--- config.mk ---
export PLATFORM = ihp-sg13g2
export DESIGN_NAME = hazard_stall_ctrl
export DESIGN_NICKNAME = d
export VERILOG_FILES = /design/src/rtl/hazard_ctrl_pkg.sv /design/src/rtl/hsc_sat_counter.sv /design/src/rtl/hazard_stall_ctrl.sv
export SDC_FILE = /design/constraint.sdc
export NUM_CORES = 1
export LEC_CHECK = 0
export BUFFER_PORTS_ARGS = -buffer_cell sg13g2_buf_4
export CORE_UTILIZATION = 25
export CTS_CLUSTER_SIZE = 4
export DETAILED_ROUTE_END_ITERATION = 10
export PLACE_DENSITY_LB_ADDON = 0.1
export SLEW_MARGIN = 30
export SYNTH_ARGS = -nofsm -noshare
export SYNTH_HDL_FRONTEND = slang
export SYNTH_SLANG_ARGS = --single-unit
--- constraint.sdc ---
create_clock -name clk -period 1.34 [get_ports clk]
set_clock_uncertainty 0.2 [all_clocks]
set_input_delay 0.268 -clock clk [delete_from_list [all_inputs] [get_ports clk]]
set_output_delay 0.268 -clock clk [all_outputs]
set_load 0.005 [all_outputs]
--- src/rtl/hazard_ctrl_pkg.sv ---
// Shared types and helpers for the pipeline stall/flush sequencer.
package hazard_ctrl_pkg;

    typedef enum logic [1:0] {
        RUN      = 2'd0,
        LW_STALL = 2'd1,
        MC_WAIT  = 2'd2
    } hsc_state_t;

    // Watchdog width; holds values up to max_cycles-1.
    function automatic int unsigned hsc_wd_width(input int unsigned max_cycles);
        return (max_cycles < 2) ? 1 : $clog2(max_cycles);
    endfunction

endpackage

--- src/rtl/hsc_sat_counter.sv ---
// Saturating event counter: counts i_inc cycles and holds at all-ones.
module hsc_sat_counter #(
    parameter int unsigned CNT_W = 16
) (
    input  logic             i_clk,
    input  logic             i_rst,
    input  logic             i_inc,
    output logic [CNT_W-1:0] o_cnt
);

    logic [CNT_W-1:0] r_cnt;

    always_ff @(posedge i_clk or posedge i_rst) begin
        if (i_rst) begin
            r_cnt <= '0;
        end else if (i_inc && (r_cnt != {CNT_W{1'b1}})) begin
            r_cnt <= r_cnt + CNT_W'(1);
        end
    end

    assign o_cnt = r_cnt;

endmodule

--- src/rtl/hazard_stall_ctrl.sv ---
// Stall/flush sequencer for the 5-stage pipeline.
// Optional perf counters are built when HSC_PERF_CNT_EN is defined.
module hazard_stall_ctrl
    import hazard_ctrl_pkg::*;
#(
    parameter int unsigned MC_MAX_CYCLES = 32,
    parameter int unsigned CNT_W         = 16
) (
    input  logic             clk,
    input  logic             rst,
    input  logic             lw_stall,
    input  logic             mc_start,
    input  logic             mc_done,
    input  logic             branch_taken,
    output logic             pc_we,
    output logic             ifid_we,
    output logic             idex_we,
    output logic             ifid_flush,
    output logic             idex_bubble,
    output logic             exmem_bubble,
    output logic             mc_busy,
    output logic             mc_timeout,
    output logic [CNT_W-1:0] lw_stall_cnt,
    output logic [CNT_W-1:0] mc_stall_cnt,
    output logic [CNT_W-1:0] flush_cnt
);

    localparam int unsigned WD_W = hsc_wd_width(MC_MAX_CYCLES);

    hsc_state_t       r_state;
    hsc_state_t       w_state_next;
    logic [WD_W-1:0]  r_wd;
    logic             r_timeout;
    logic             w_wd_expired;
    logic             w_timeout_set;

    assign w_wd_expired = (r_wd == WD_W'(MC_MAX_CYCLES - 1));

    always_comb begin
        w_state_next  = r_state;
        w_timeout_set = 1'b0;
        pc_we         = 1'b0;
        ifid_we       = 1'b0;
        idex_we       = 1'b0;
        ifid_flush    = 1'b0;
        idex_bubble   = 1'b0;
        exmem_bubble  = 1'b0;
        mc_busy       = 1'b0;
        if (!rst) begin
            case (r_state)
                MC_WAIT: begin
                    mc_busy = 1'b1;
                    if (mc_done || w_wd_expired) begin
                        pc_we         = 1'b1;
                        ifid_we       = 1'b1;
                        idex_we       = 1'b1;
                        w_timeout_set = !mc_done;
                        w_state_next  = RUN;
                    end else begin
                        exmem_bubble = 1'b1;
                    end
                end
                // RUN, LW_STALL and the unused encoding share one decode.
                default: begin
                    pc_we   = 1'b1;
                    ifid_we = 1'b1;
                    idex_we = 1'b1;
                    if (branch_taken) begin
                        ifid_flush   = 1'b1;
                        idex_bubble  = 1'b1;
                        w_state_next = RUN;
                    end else if (lw_stall && (r_state != LW_STALL)) begin
                        pc_we        = 1'b0;
                        ifid_we      = 1'b0;
                        idex_bubble  = 1'b1;
                        w_state_next = LW_STALL;
                    end else if (mc_start) begin
                        w_state_next = MC_WAIT;
                    end else begin
                        w_state_next = RUN;
                    end
                end
            endcase
        end
    end

    always_ff @(posedge clk or posedge rst) begin
        if (rst) begin
            r_state   <= RUN;
            r_wd      <= '0;
            r_timeout <= 1'b0;
        end else begin
            r_state <= w_state_next;
            // Held at zero outside MC_WAIT, so every op starts from a cleared watchdog.
            if (r_state != MC_WAIT) begin
                r_wd <= '0;
            end else begin
                r_wd <= r_wd + WD_W'(1);
            end
            if (w_timeout_set) begin
                r_timeout <= 1'b1;
            end
        end
    end

    assign mc_timeout = r_timeout;

`ifdef HSC_PERF_CNT_EN
    logic w_lw_evt;
    logic w_mc_evt;
    logic w_flush_evt;

    // A bubble without a flush can only come from a load-use stall.
    assign w_lw_evt    = idex_bubble && !ifid_flush;
    assign w_mc_evt    = mc_busy && !mc_done;
    assign w_flush_evt = ifid_flush;

    hsc_sat_counter #(.CNT_W(CNT_W)) u_lw_cnt (
        .i_clk (clk),
        .i_rst (rst),
        .i_inc (w_lw_evt),
        .o_cnt (lw_stall_cnt)
    );

    hsc_sat_counter #(.CNT_W(CNT_W)) u_mc_cnt (
        .i_clk (clk),
        .i_rst (rst),
        .i_inc (w_mc_evt),
        .o_cnt (mc_stall_cnt)
    );

    hsc_sat_counter #(.CNT_W(CNT_W)) u_flush_cnt (
        .i_clk (clk),
        .i_rst (rst),
        .i_inc (w_flush_evt),
        .o_cnt (flush_cnt)
    );
`else
    assign lw_stall_cnt = '0;
    assign mc_stall_cnt = '0;
    assign flush_cnt    = '0;
`endif

endmodule

### After elaboration in Yosys (flattened, before gate mapping)

Cells that the tools add are included.

* register bits: 8
* output and inout port bits: 56
* logic and storage cells: 42
* input port bits: 6

* bitwise operators: 1
* multiplexer cells: 28
* reductions and logical operators: 4
* equality and inequality tests: 5
* add/subtract/negate cells: 1

Operator list (number)
* $mux 1: 22
* $mux 2: 5
* $add 5x1->5 const B: 1
* $eq 5x5->1 const B: 1
* $mux 5: 1
* $ne 2x2->1 const B: 2
* $eq 2x2->1 const B: 1
* $ne 2x1->1 const B: 1
* $reduce_and 2->1: 1
* $logic_and 1x1->1: 1
* $logic_not 1->1: 1
* $logic_or 1x1->1: 1
* $not 1->1: 1

### Depth between registers and ports, before layout

Gate-level depths: netlist (run 1).

* word-level depth: 6
* depth in mapped cells: 5
* gate-level depth less buffers: 4

### Worst setup path before layout (run 1)

OpenSTA, ideal clock, no wires.

* path kind: reg-to-output
* start: reg r_wd[0]
* end: out pc_we
* cell stages (with the launch flop): 6
* required time: 0.872 ns
* path slack: 0.146 ns
* buffers on the path: 1
* data arrival time: 0.726 ns
* cell sequence: dfrbpq_1 nand4_1 nor2_2 nor3_2 nor3_2 buf_1

* cells in the longest elaborated chain, start to end: 5

RTL lines
* start, declared: RTL line hazard_stall_ctrl.sv:32 `logic [WD_W-1:0] r_wd;`
* start signal, assigned: RTL line hazard_stall_ctrl.sv:98 `r_wd <= r_wd + WD_W'(1);`
* $eq 5x5->1: RTL line hazard_stall_ctrl.sv:37 `assign w_wd_expired = (r_wd == WD_W'(MC_MAX_CYCLES - 1));`
* $logic_or 1x1->1: RTL line hazard_stall_ctrl.sv:53 `if (mc_done || w_wd_expired) begin`
* $mux 1 (3 in a row)
* end, declared: RTL line hazard_stall_ctrl.sv:15 `output logic pc_we,`

Every way passes these cells.

### Worst setup path in the final report (run 1)

* start: reg r_wd[3]
* end: out pc_we

* cells in the longest elaborated chain, start to end: 5

RTL lines
* $eq 5x5->1: RTL line hazard_stall_ctrl.sv:37
* $logic_or 1x1->1: RTL line hazard_stall_ctrl.sv:53
* $mux 1: RTL line hazard_stall_ctrl.sv:53
* $mux 1: RTL line hazard_stall_ctrl.sv:50 `case (r_state)`
* $mux 1: RTL line hazard_stall_ctrl.sv:49 `if (!rst) begin`

Every way passes these cells.

==> impl_metrics.json, run 1 <==
{
  "p_leak_uw": 0.179,
  "grt_overflow": 0,
  "startpoint_type": "flip-flop",
  "metal2_length_mm": 1.61,
  "clockBufferDepth": 2,
  "wl_metal3_mm": 1.20,
  "fin_crit_sh_pct": 106,
  "dpl_cell_area_sq_mm": 0.00140,
  "io_pins": 62,
  "hp-class": "reg2reg",
  "drt_iter0_drc": 18,
  "powerDensity_mw_per_mm2": 455,
  "cts_tree": "done",
  "synth.distinct_cells": 23,
  "wl_per_cell_um": 20.9,
  "synth-seq-cells": 8,
  "ys_seq_area_share_pct": 33.1,
  "synth_area_per_cell_sq_um": 11.5,
  "antenna_found_initial": 0,
  "finalSetupViolations": 5,
  "track_usage_pct": 3.54,
  "status": "complete, but fails checks",
  "clk_pin_slew_ps": 50,
  "dr_wl_metal4_um": 72,
  "vias_per_cell": 3.93,
  "maxSlewViolCount": 0,
  "die_height_um": 104,
  "finalHoldViolations": 0,
  "start_util_pct": 27.0,
  "hold_buffers": 0,
  "grt_pass1_wl_mm": 4.12,
  "setup_tns_ps": -293,
  "fin_area_sq_mm": 0.00155,
  "first_global_vias": 605,
  "areaGrowthSynthToFinish_pct": 31.0,
  "routed_wirelength_mm": 2.88,
  "drt_drc_violations_left": 0,
  "synth.top_cell.area_share_pct": 33.1,
  "critPathMaxFanout": 3,
  "ys_top_cells_by_area": "dfrbpq_1, buf_1, nor2_1, a21o_1, nand2_1",
  "fin_ws_ps": -83.6,
  "fin_crit_ps": 1420,
  "grt_max_degree": 7,
  "drtPass1Iterations": 4,
  "cts_max_level": 1,
  "place_hpwl_mm": 2.35,
  "cap_violations": 0,
  "routabilityCongestion": 0.512,
  "vias": 543,
  "clk_latency_ps": 150,
  "violations": "setup timing",
  "drive_gt1_share_pct": 19.6,
  "finalNetCount": 146,
  "required_ps": 870,
  "drv_fanout": 0,
  "syn_inst": 103,
  "fmax_ghz": 0.702,
  "die_x_um": 104,
  "worstPathArrival_ps": 960,
  "num_rows": 17,
  "die_area_sq_mm": 0.0108,
  "drtAntennaViolNets": 0,
  "slew_headroom_pct": 94.5,
  "tightestPinTransition_ps": 137,
  "cts_inserted_buffers": 3,
  "rsz0062_at_grt": "true",
  "core-area_sq_mm": 0.00438,
  "root_buffer": "buf_2",
  "ir_drop_uv": 3950,
  "cts_sinks": 8,
  "antenna_cells": 0,
  "syn_area_sq_mm": 0.00118,
  "worstSetupEndpointType": "output pin",
  "io_buffers": 13,
  "path_class": "reg2out",
  "ys_warn_count": 1,
  "yosys.area.top_type": "dfrbpq_1",
  "tapCellCount": 0
}
==> timing repair <==
item,4_1_cts,5_1_grt
gates resized for setup,2,5
setup buffers,14,3
pin swaps,3,3
setup endpoints to repair,4,8
==> cell usage after synthesis (all sizes together) <==
master and instances:
nand4 1, nor2 11, nand2 5, a21o 3
inv 4, xnor2 2, nor2b 1, buf 50
nor4 1, tielo 1, dfrbpq 8, a21oi 2
or2 1, o21ai 1, nor3 5, a22oi 2
xor2 2, nand3 1, nand2b 2
==> metal layers <==
| metal | GRT usage (%) | vias up | share of wire (%) |
|---|---|---|---|
| Metal4 | 0 | 0 | 2.5 |
| Metal1 | - | 304 | - |
| Metal2 | 9.14 | 229 | 56 |
| Metal3 | 5.48 | 10 | 42 |
| Metal5 | 0 | - | 0 |
==> sequential cells by signal, summed over array words and instances, names as in the netlist <==
| name | flops |
|---|---|
| r_wd | 5 |
| r_state | 2 |
| mc_timeout | 1 |
==> metrics by stage <==
stage                     util (%)  hold slack [ps]  cells  setup slack [ps]  power, uW
after floorplan                  -             72.8    150               146        539
after global placement        31.9             85.4    120               103        598
after detailed placement      31.9             80.1    120              71.6        597
after CTS                     35.0             94.5    137             -52.6        699
after global routing          35.4              106    138              -166        748
final                         35.4             91.0    138             -83.6        706
==> worst paths after layout <==
| kind | end | slack, ps | cells after the start | start |
|---|---|---|---|---|
| worst min register to register | mc_timeout | 90 | 1 | mc_timeout |
| max in group asynchronous | r_wd[1] | 440 | 4 | rst |
| worst max register to register | r_wd[4] | -10 | 11 | r_wd[3] |
| worst max-delay path | pc_we | -80 | 6 | r_wd[3] |
| worst min-delay path | mc_timeout | 90 | 1 | mc_timeout |
| min in group asynchronous | r_state[1] | 440 | 4 | rst |
==> power breakdown <==
part | switching (uW) | total [uW] | internal [uW]
sequential | 21.3 | 399 | 377
clock | 52.0 | 96.5 | 44.3
combinational | 112 | 211 | 98.9
total | 185 | 706 | 521
==> cells in the final DEF (no fill, tap or decap) <==
master    instances
a21o_1            3
a21oi_1           2
a22oi_1           2
buf_1            19
buf_2             6
buf_4            13
dfrbpq_1          5
dfrbpq_2          3
inv_1             4
nand2_1           5
nand2b_1          1
nand2b_2          1
nand3_1           1
nand4_1           1
nor2_1            9
nor2_2            2
nor2b_1           1
nor3_1            3
nor3_2            2
nor4_1            1
o21ai_1           1
or2_1             1
tielo            48
xnor2_1           2
xor2_1            2
==> kinds of logic (layout without fill, tap and decap cells) <==
family,Yosys count,in the layout,share of synthesized area (%)
buffers and inverters,54,42,32.7
other,1,48,0.614
XOR/XNOR,4,4,4.91
AND/OR/NAND/NOR,28,28,21.3
AO/OA/AOI/OAI,8,8,7.36
flip-flops,8,8,33.1
==> worst max-delay path: stages, from the launching register on <==
cell	delay, ps
dfrbpq_2	200
nand4_1	140
buf_1	110
nor2_2	70
nor3_2	60
nor3_2	110
buf_4	120
==> cell type report <==
type / instances / area [sq um]
repair buffers: 35 / 354
fillers: 308 / 2830
clock buffers: 3 / 27.2
inverters: 4 / 21.8
tie cells: 48 / 348
multi-input cells: 40 / 401
flip-flops and latches: 8 / 397
Note: power is estimated with default switching activity, not from simulation.
==> inputs of run 2 (changes only) <==
- SETUP_SLACK_MARGIN: not set -> 0.4
==> run 2 against run 1 <==
  * The flow still finishes with violations (setup timing)
  * Wire length shrank 0.56%
  * Clock power grew 11%
  * Fmax grew 1.9%
  * Via count shrank 7.7%
  * Setup slack gained 26 ps
  * Core utilization grew 2.5 points
  * Die area is the same
  * Non-clock buffer count shrank 6
  * Global-route usage grew 0.087 points
  * Critical path depth shrank 1
  * Sequential cell count is the same
  * Critical path type unchanged
==> impl_metrics.json, run 2 (synthesis results as in run 1) <==
{
  "dpl_cell_area_sq_mm": 0.00139,
  "antenna_found_initial": 0,
  "routabilityCongestion": 0.542,
  "grt_pass1_wl_mm": 4.12,
  "violations": "setup timing",
  "cts_sinks": 8,
  "vias": 501,
  "fin_area_sq_mm": 0.00166,
  "clockBufferDepth": 2,
  "place_hpwl_mm": 2.38,
  "p_leak_uw": 0.176,
  "cp_cell_sequence": "nand4_1 -> nor2_2 -> nor3_2 -> nor3_2 -> buf_4",
  "hp-class": "reg2reg",
  "clk_pin_slew_ps": 50,
  "grt_max_degree": 9,
  "first_global_vias": 586,
  "grt_overflow": 0,
  "drtPass1Iterations": 2,
  "root_buffer": "buf_2",
  "final_cell_mix": "tielo, buf_4, buf_2",
  "ir_drop_uv": 3380,
  "core-area_sq_mm": 0.00438,
  "start_util_pct": 27.0,
  "routed_wirelength_mm": 2.86,
  "cts_tree": "done",
  "fmax_ghz": 0.715,
  "drtAntennaViolNets": 0,
  "worstSetupEndpointType": "output pin",
  "worstPathArrival_ps": 930,
  "slowest_stage": "dfrbpq_2",
  "track_usage_pct": 3.63,
  "wl_per_cell_um": 21.5,
  "timing.hold.ws_ps": 151,
  "fin_crit_sh_pct": 104,
  "cpMostUsedCell": "nor3_2",
  "die_x_um": 104,
  "timing.critical_path.buf_inv": 1,
  "place_ws_ps": 70.0,
  "tightestPinTransition_ps": 183,
  "drive_gt1_share_pct": 38.3,
  "io_buffers": 13,
  "path_class": "reg2out",
  "regMostFlops": "r_wd",
  "crit_family": "simple AND/OR/NAND/NOR gates",
  "startpoint_type": "flip-flop",
  "tapCellCount": 0,
  "clk_latency_ps": 150,
  "max_stage_delay_ps": 190,
  "finalNetCount": 140,
  "antenna_cells": 0,
  "finalHoldViolations": 0,
  "largest_reg_flops": 5,
  "drv_fanout": 0,
  "powerDensity_mw_per_mm2": 500,
  "fin_ws_ps": -57.6,
  "cts_max_level": 1,
  "vias_per_cell": 3.77,
  "cts_inserted_buffers": 3,
  "maxSlewViolCount": 0,
  "areaGrowthSynthToFinish_pct": 40.2,
  "die_height_um": 104,
  "status": "complete, but fails checks",
  "drt_iter0_drc": 51,
  "final_common_cell": "tielo",
  "io_pins": 62,
  "rsz0062_at_grt": "true",
  "critPathMaxFanout": 2,
  "required_ps": 870,
  "die_area_sq_mm": 0.0108,
  "cap_violations": 0,
  "finalSetupViolations": 4,
  "drt_drc_violations_left": 0,
  "fin_crit_ps": 1400,
  "slew_headroom_pct": 92.7,
  "num_rows": 17
}
==> run 2: final timing paths <==
check                      slack [ps]  cells after the start       start         end
min reg2reg                       150                      2  mc_timeout  mc_timeout
min in group asynchronous         290                      3         rst     r_wd[2]
max                               -60                      5     r_wd[2]     ifid_we
min                               150                      2  mc_timeout  mc_timeout
max in group asynchronous         620                      3         rst  r_state[0]
max reg2reg                       290                      5     r_wd[2]  mc_timeout
==> run 2: repair_timing <==
action                     4_1_cts  5_1_grt
setup buffers                    8        4
pin swaps                        4        2
setup endpoints to repair        9       12
hold buffers                     0        0
hold endpoints to repair         0        0
resized for setup               13       16
==> run 2: where the power goes <==
group	internal (uW)	switching [uW]
Combinational	170	149
Clock	52.7	54.5
Sequential	383	19.6
==> run 2: cell type report <==
cell class / count / area [sq um]
Clock buffer: 4 / 34.5
Fill cell: 299 / 2720
Inverter: 4 / 32.7
Multi-Input combinational cell: 40 / 464
Sequential cell: 8 / 403
Tie cell: 48 / 348
Timing Repair Buffer: 29 / 376
==> run 2: tightest hold or removal path, cell delays in order, from the launching register on <==
cell and delay (ps):
dfrbpq_1 190, buf_1 70, a21o_1 70
==> run 2: per-stage QoR <==
stage               cells  TNS (ps)  total power [uW]  utilization, %
global placement      117         0               596            31.8
CTS                   129      -167               755            35.2
finish                133      -202               829            37.9
floorplan             150         0               546               -
detailed placement    117         0               599            31.8
global route          133      -542               882            37.9
==> run 2: layer usage <==
metal | up-vias | global-route usage [%] | wire length (um)
Metal1 | 295 | - | -
Metal2 | 206 | 9.10 | 1680
Metal3 | 0 | 5.81 | 1180
Metal4 | 0 | 0 | 0
Metal5 | - | 0 | 0
==> inputs of run 3 (changes only) <==
- CORE_AREA: not set -> 18 18 81 84
- CORE_UTILIZATION: 25 -> not set
- DIE_AREA: not set -> 0 0 99 102
==> run 3 against run 2 <==
  * The run now ends clean
  * Setup slack better by 59 ps
  * Register-to-register slack hardly changed
  * Critical path depth unchanged
  * Die area shrank 6.3%
  * Via count is 4.2% higher
  * Wire length decreased by 3.6%
  * Critical endpoint unchanged
  * First-iteration DRC count is 16% higher
  * Fmax rose by 4.4%
  * Critical path type unchanged
  * Total power shrank 5.6%
  * Global-route usage grew 0.22 points
  * Hold slack got worse by 51 ps
==> impl_metrics.json, run 3 (synthesis results as in run 1) <==
{
  "status": "completed",
  "multiInputGateArea_sq_um": 439,
  "fillers": 271,
  "hold_buffers": 0,
  "required_ps": 870,
  "path_class": "reg2out",
  "finalHoldViolations": 0,
  "final_cell_mix": "tielo, buf_1, buf_4",
  "final_core_util_pct": 41.2,
  "clockBufferDepth": 2,
  "final_common_cell": "tielo",
  "drtPass1Iterations": 2,
  "finalSetupViolations": 0,
  "antenna_cells": 0,
  "vias": 522,
  "cts_sinks": 8,
  "power.total_uw": 783,
  "cts_max_level": 1,
  "hp-class": "reg2reg",
  "routed_wirelength_mm": 2.76,
  "worstPathArrival_ps": 870,
  "num_rows": 17,
  "drt_drc_violations_left": 0,
  "rsz0062_at_grt": "true",
  "first_global_vias": 537,
  "tightestPinTransition_ps": 143,
  "fmax_ghz": 0.747,
  "grt_max_degree": 8,
  "finalNetCount": 144,
  "vias_per_cell": 3.81,
  "slew_headroom_pct": 94.3,
  "place_ws_ps": 82.6,
  "die_height_um": 102,
  "powerDensity_mw_per_mm2": 474,
  "antenna_found_initial": 0,
  "place_hpwl_mm": 2.28,
  "fin_crit_ps": 1340,
  "fin_crit_sh_pct": 99.9,
  "die_x_um": 99,
  "regArea_sq_um": 403,
  "regMostFlops": "r_wd",
  "die_area_sq_mm": 0.0101,
  "clk_pin_slew_ps": 50,
  "drv_fanout": 0,
  "wl_per_cell_um": 20.2,
  "routabilityCongestion": 0.534,
  "drtAntennaViolNets": 0,
  "root_buffer": "buf_2",
  "ir_drop_uv": 2720,
  "io_pins": 62,
  "grt_pass1_wl_mm": 4.02,
  "setup_tns_ps": 0,
  "cap_violations": 0,
  "tapCellCount": 0,
  "core-area_sq_mm": 0.00401,
  "fin_ws_ps": 0.855,
  "start_util_pct": 29.5,
  "maxSlewViolCount": 0,
  "startpoint_type": "flip-flop",
  "track_usage_pct": 3.85,
  "p_leak_uw": 0.153,
  "cts_tree": "done",
  "grt_overflow": 0,
  "cts_inserted_buffers": 3,
  "io_buffers": 13,
  "clk_latency_ps": 160,
  "critPathMaxFanout": 2,
  "largest_reg_flops": 5,
  "areaGrowthSynthToFinish_pct": 39.6,
  "drt_iter0_drc": 59,
  "worstSetupEndpointType": "output pin",
  "drive_gt1_share_pct": 28.5
}
==> run 3: final timing paths <==
kind	to	cells past startpoint	start	slack, ps
worst max-delay path	ifid_we	5	r_wd[3]	0.9
worst min-delay path	mc_timeout	1	mc_timeout	100
worst max register to register	r_state[1]	6	r_wd[3]	300
worst min register to register	mc_timeout	1	mc_timeout	100
max in group asynchronous	r_wd[0]	4	rst	470
min in group asynchronous	r_state[0]	3	rst	290
==> run 3: metrics by stage <==
stage          hold WS [ps]  instances  cell area (sq um)
3_5_place_dp           75.0        117               1390
6_report               99.1        137               1650
2_1_floorplan          59.8        150               1540
3_3_place_gp           72.6        117               1390
4_1_cts                 104        129               1500
5_1_grt                 119        137               1650
==> run 3: per-layer routing <==
| layer | GRT usage [%] | vias to the layer above | wire, um |
|---|---|---|---|
| Metal4 | 0 | 0 | 0 |
| Metal5 | 0 | - | 0 |
| Metal3 | 5.09 | 0 | 971 |
| Metal1 | - | 303 | - |
| Metal2 | 10.9 | 219 | 1790 |
==> run 3: what timing repair did <==
action	4_1_cts	5_1_grt
resized for setup	4	12
pin swaps	2	2
setup endpoints to repair	12	14
setup buffers	8	8
==> run 3: worst max-delay path, cell delays in order, from the launching register on <==
cell and delay (ps):
dfrbpq_2 190, nand4_1 160, nor2_2 100, nor3_2 50, nor3_2 90, buf_4 120
==> run 3: where the power goes <==
part	switching (uW)	internal, uW	total [uW]
Combinational	130	141	271
Sequential	20.7	383	404
Clock	54.4	52.6	107
Total	205	577	783
==> run 3: area by class of cell <==
| type | count | area share, % |
|---|---|---|
| sequential | 8 | 24.4 |
| inverter | 4 | 1.76 |
| timing repair buffer | 33 | 24.1 |
| tie | 48 | 21.1 |
| multi-input combinational | 40 | 26.6 |
| clock buffer | 4 | 2.09 |
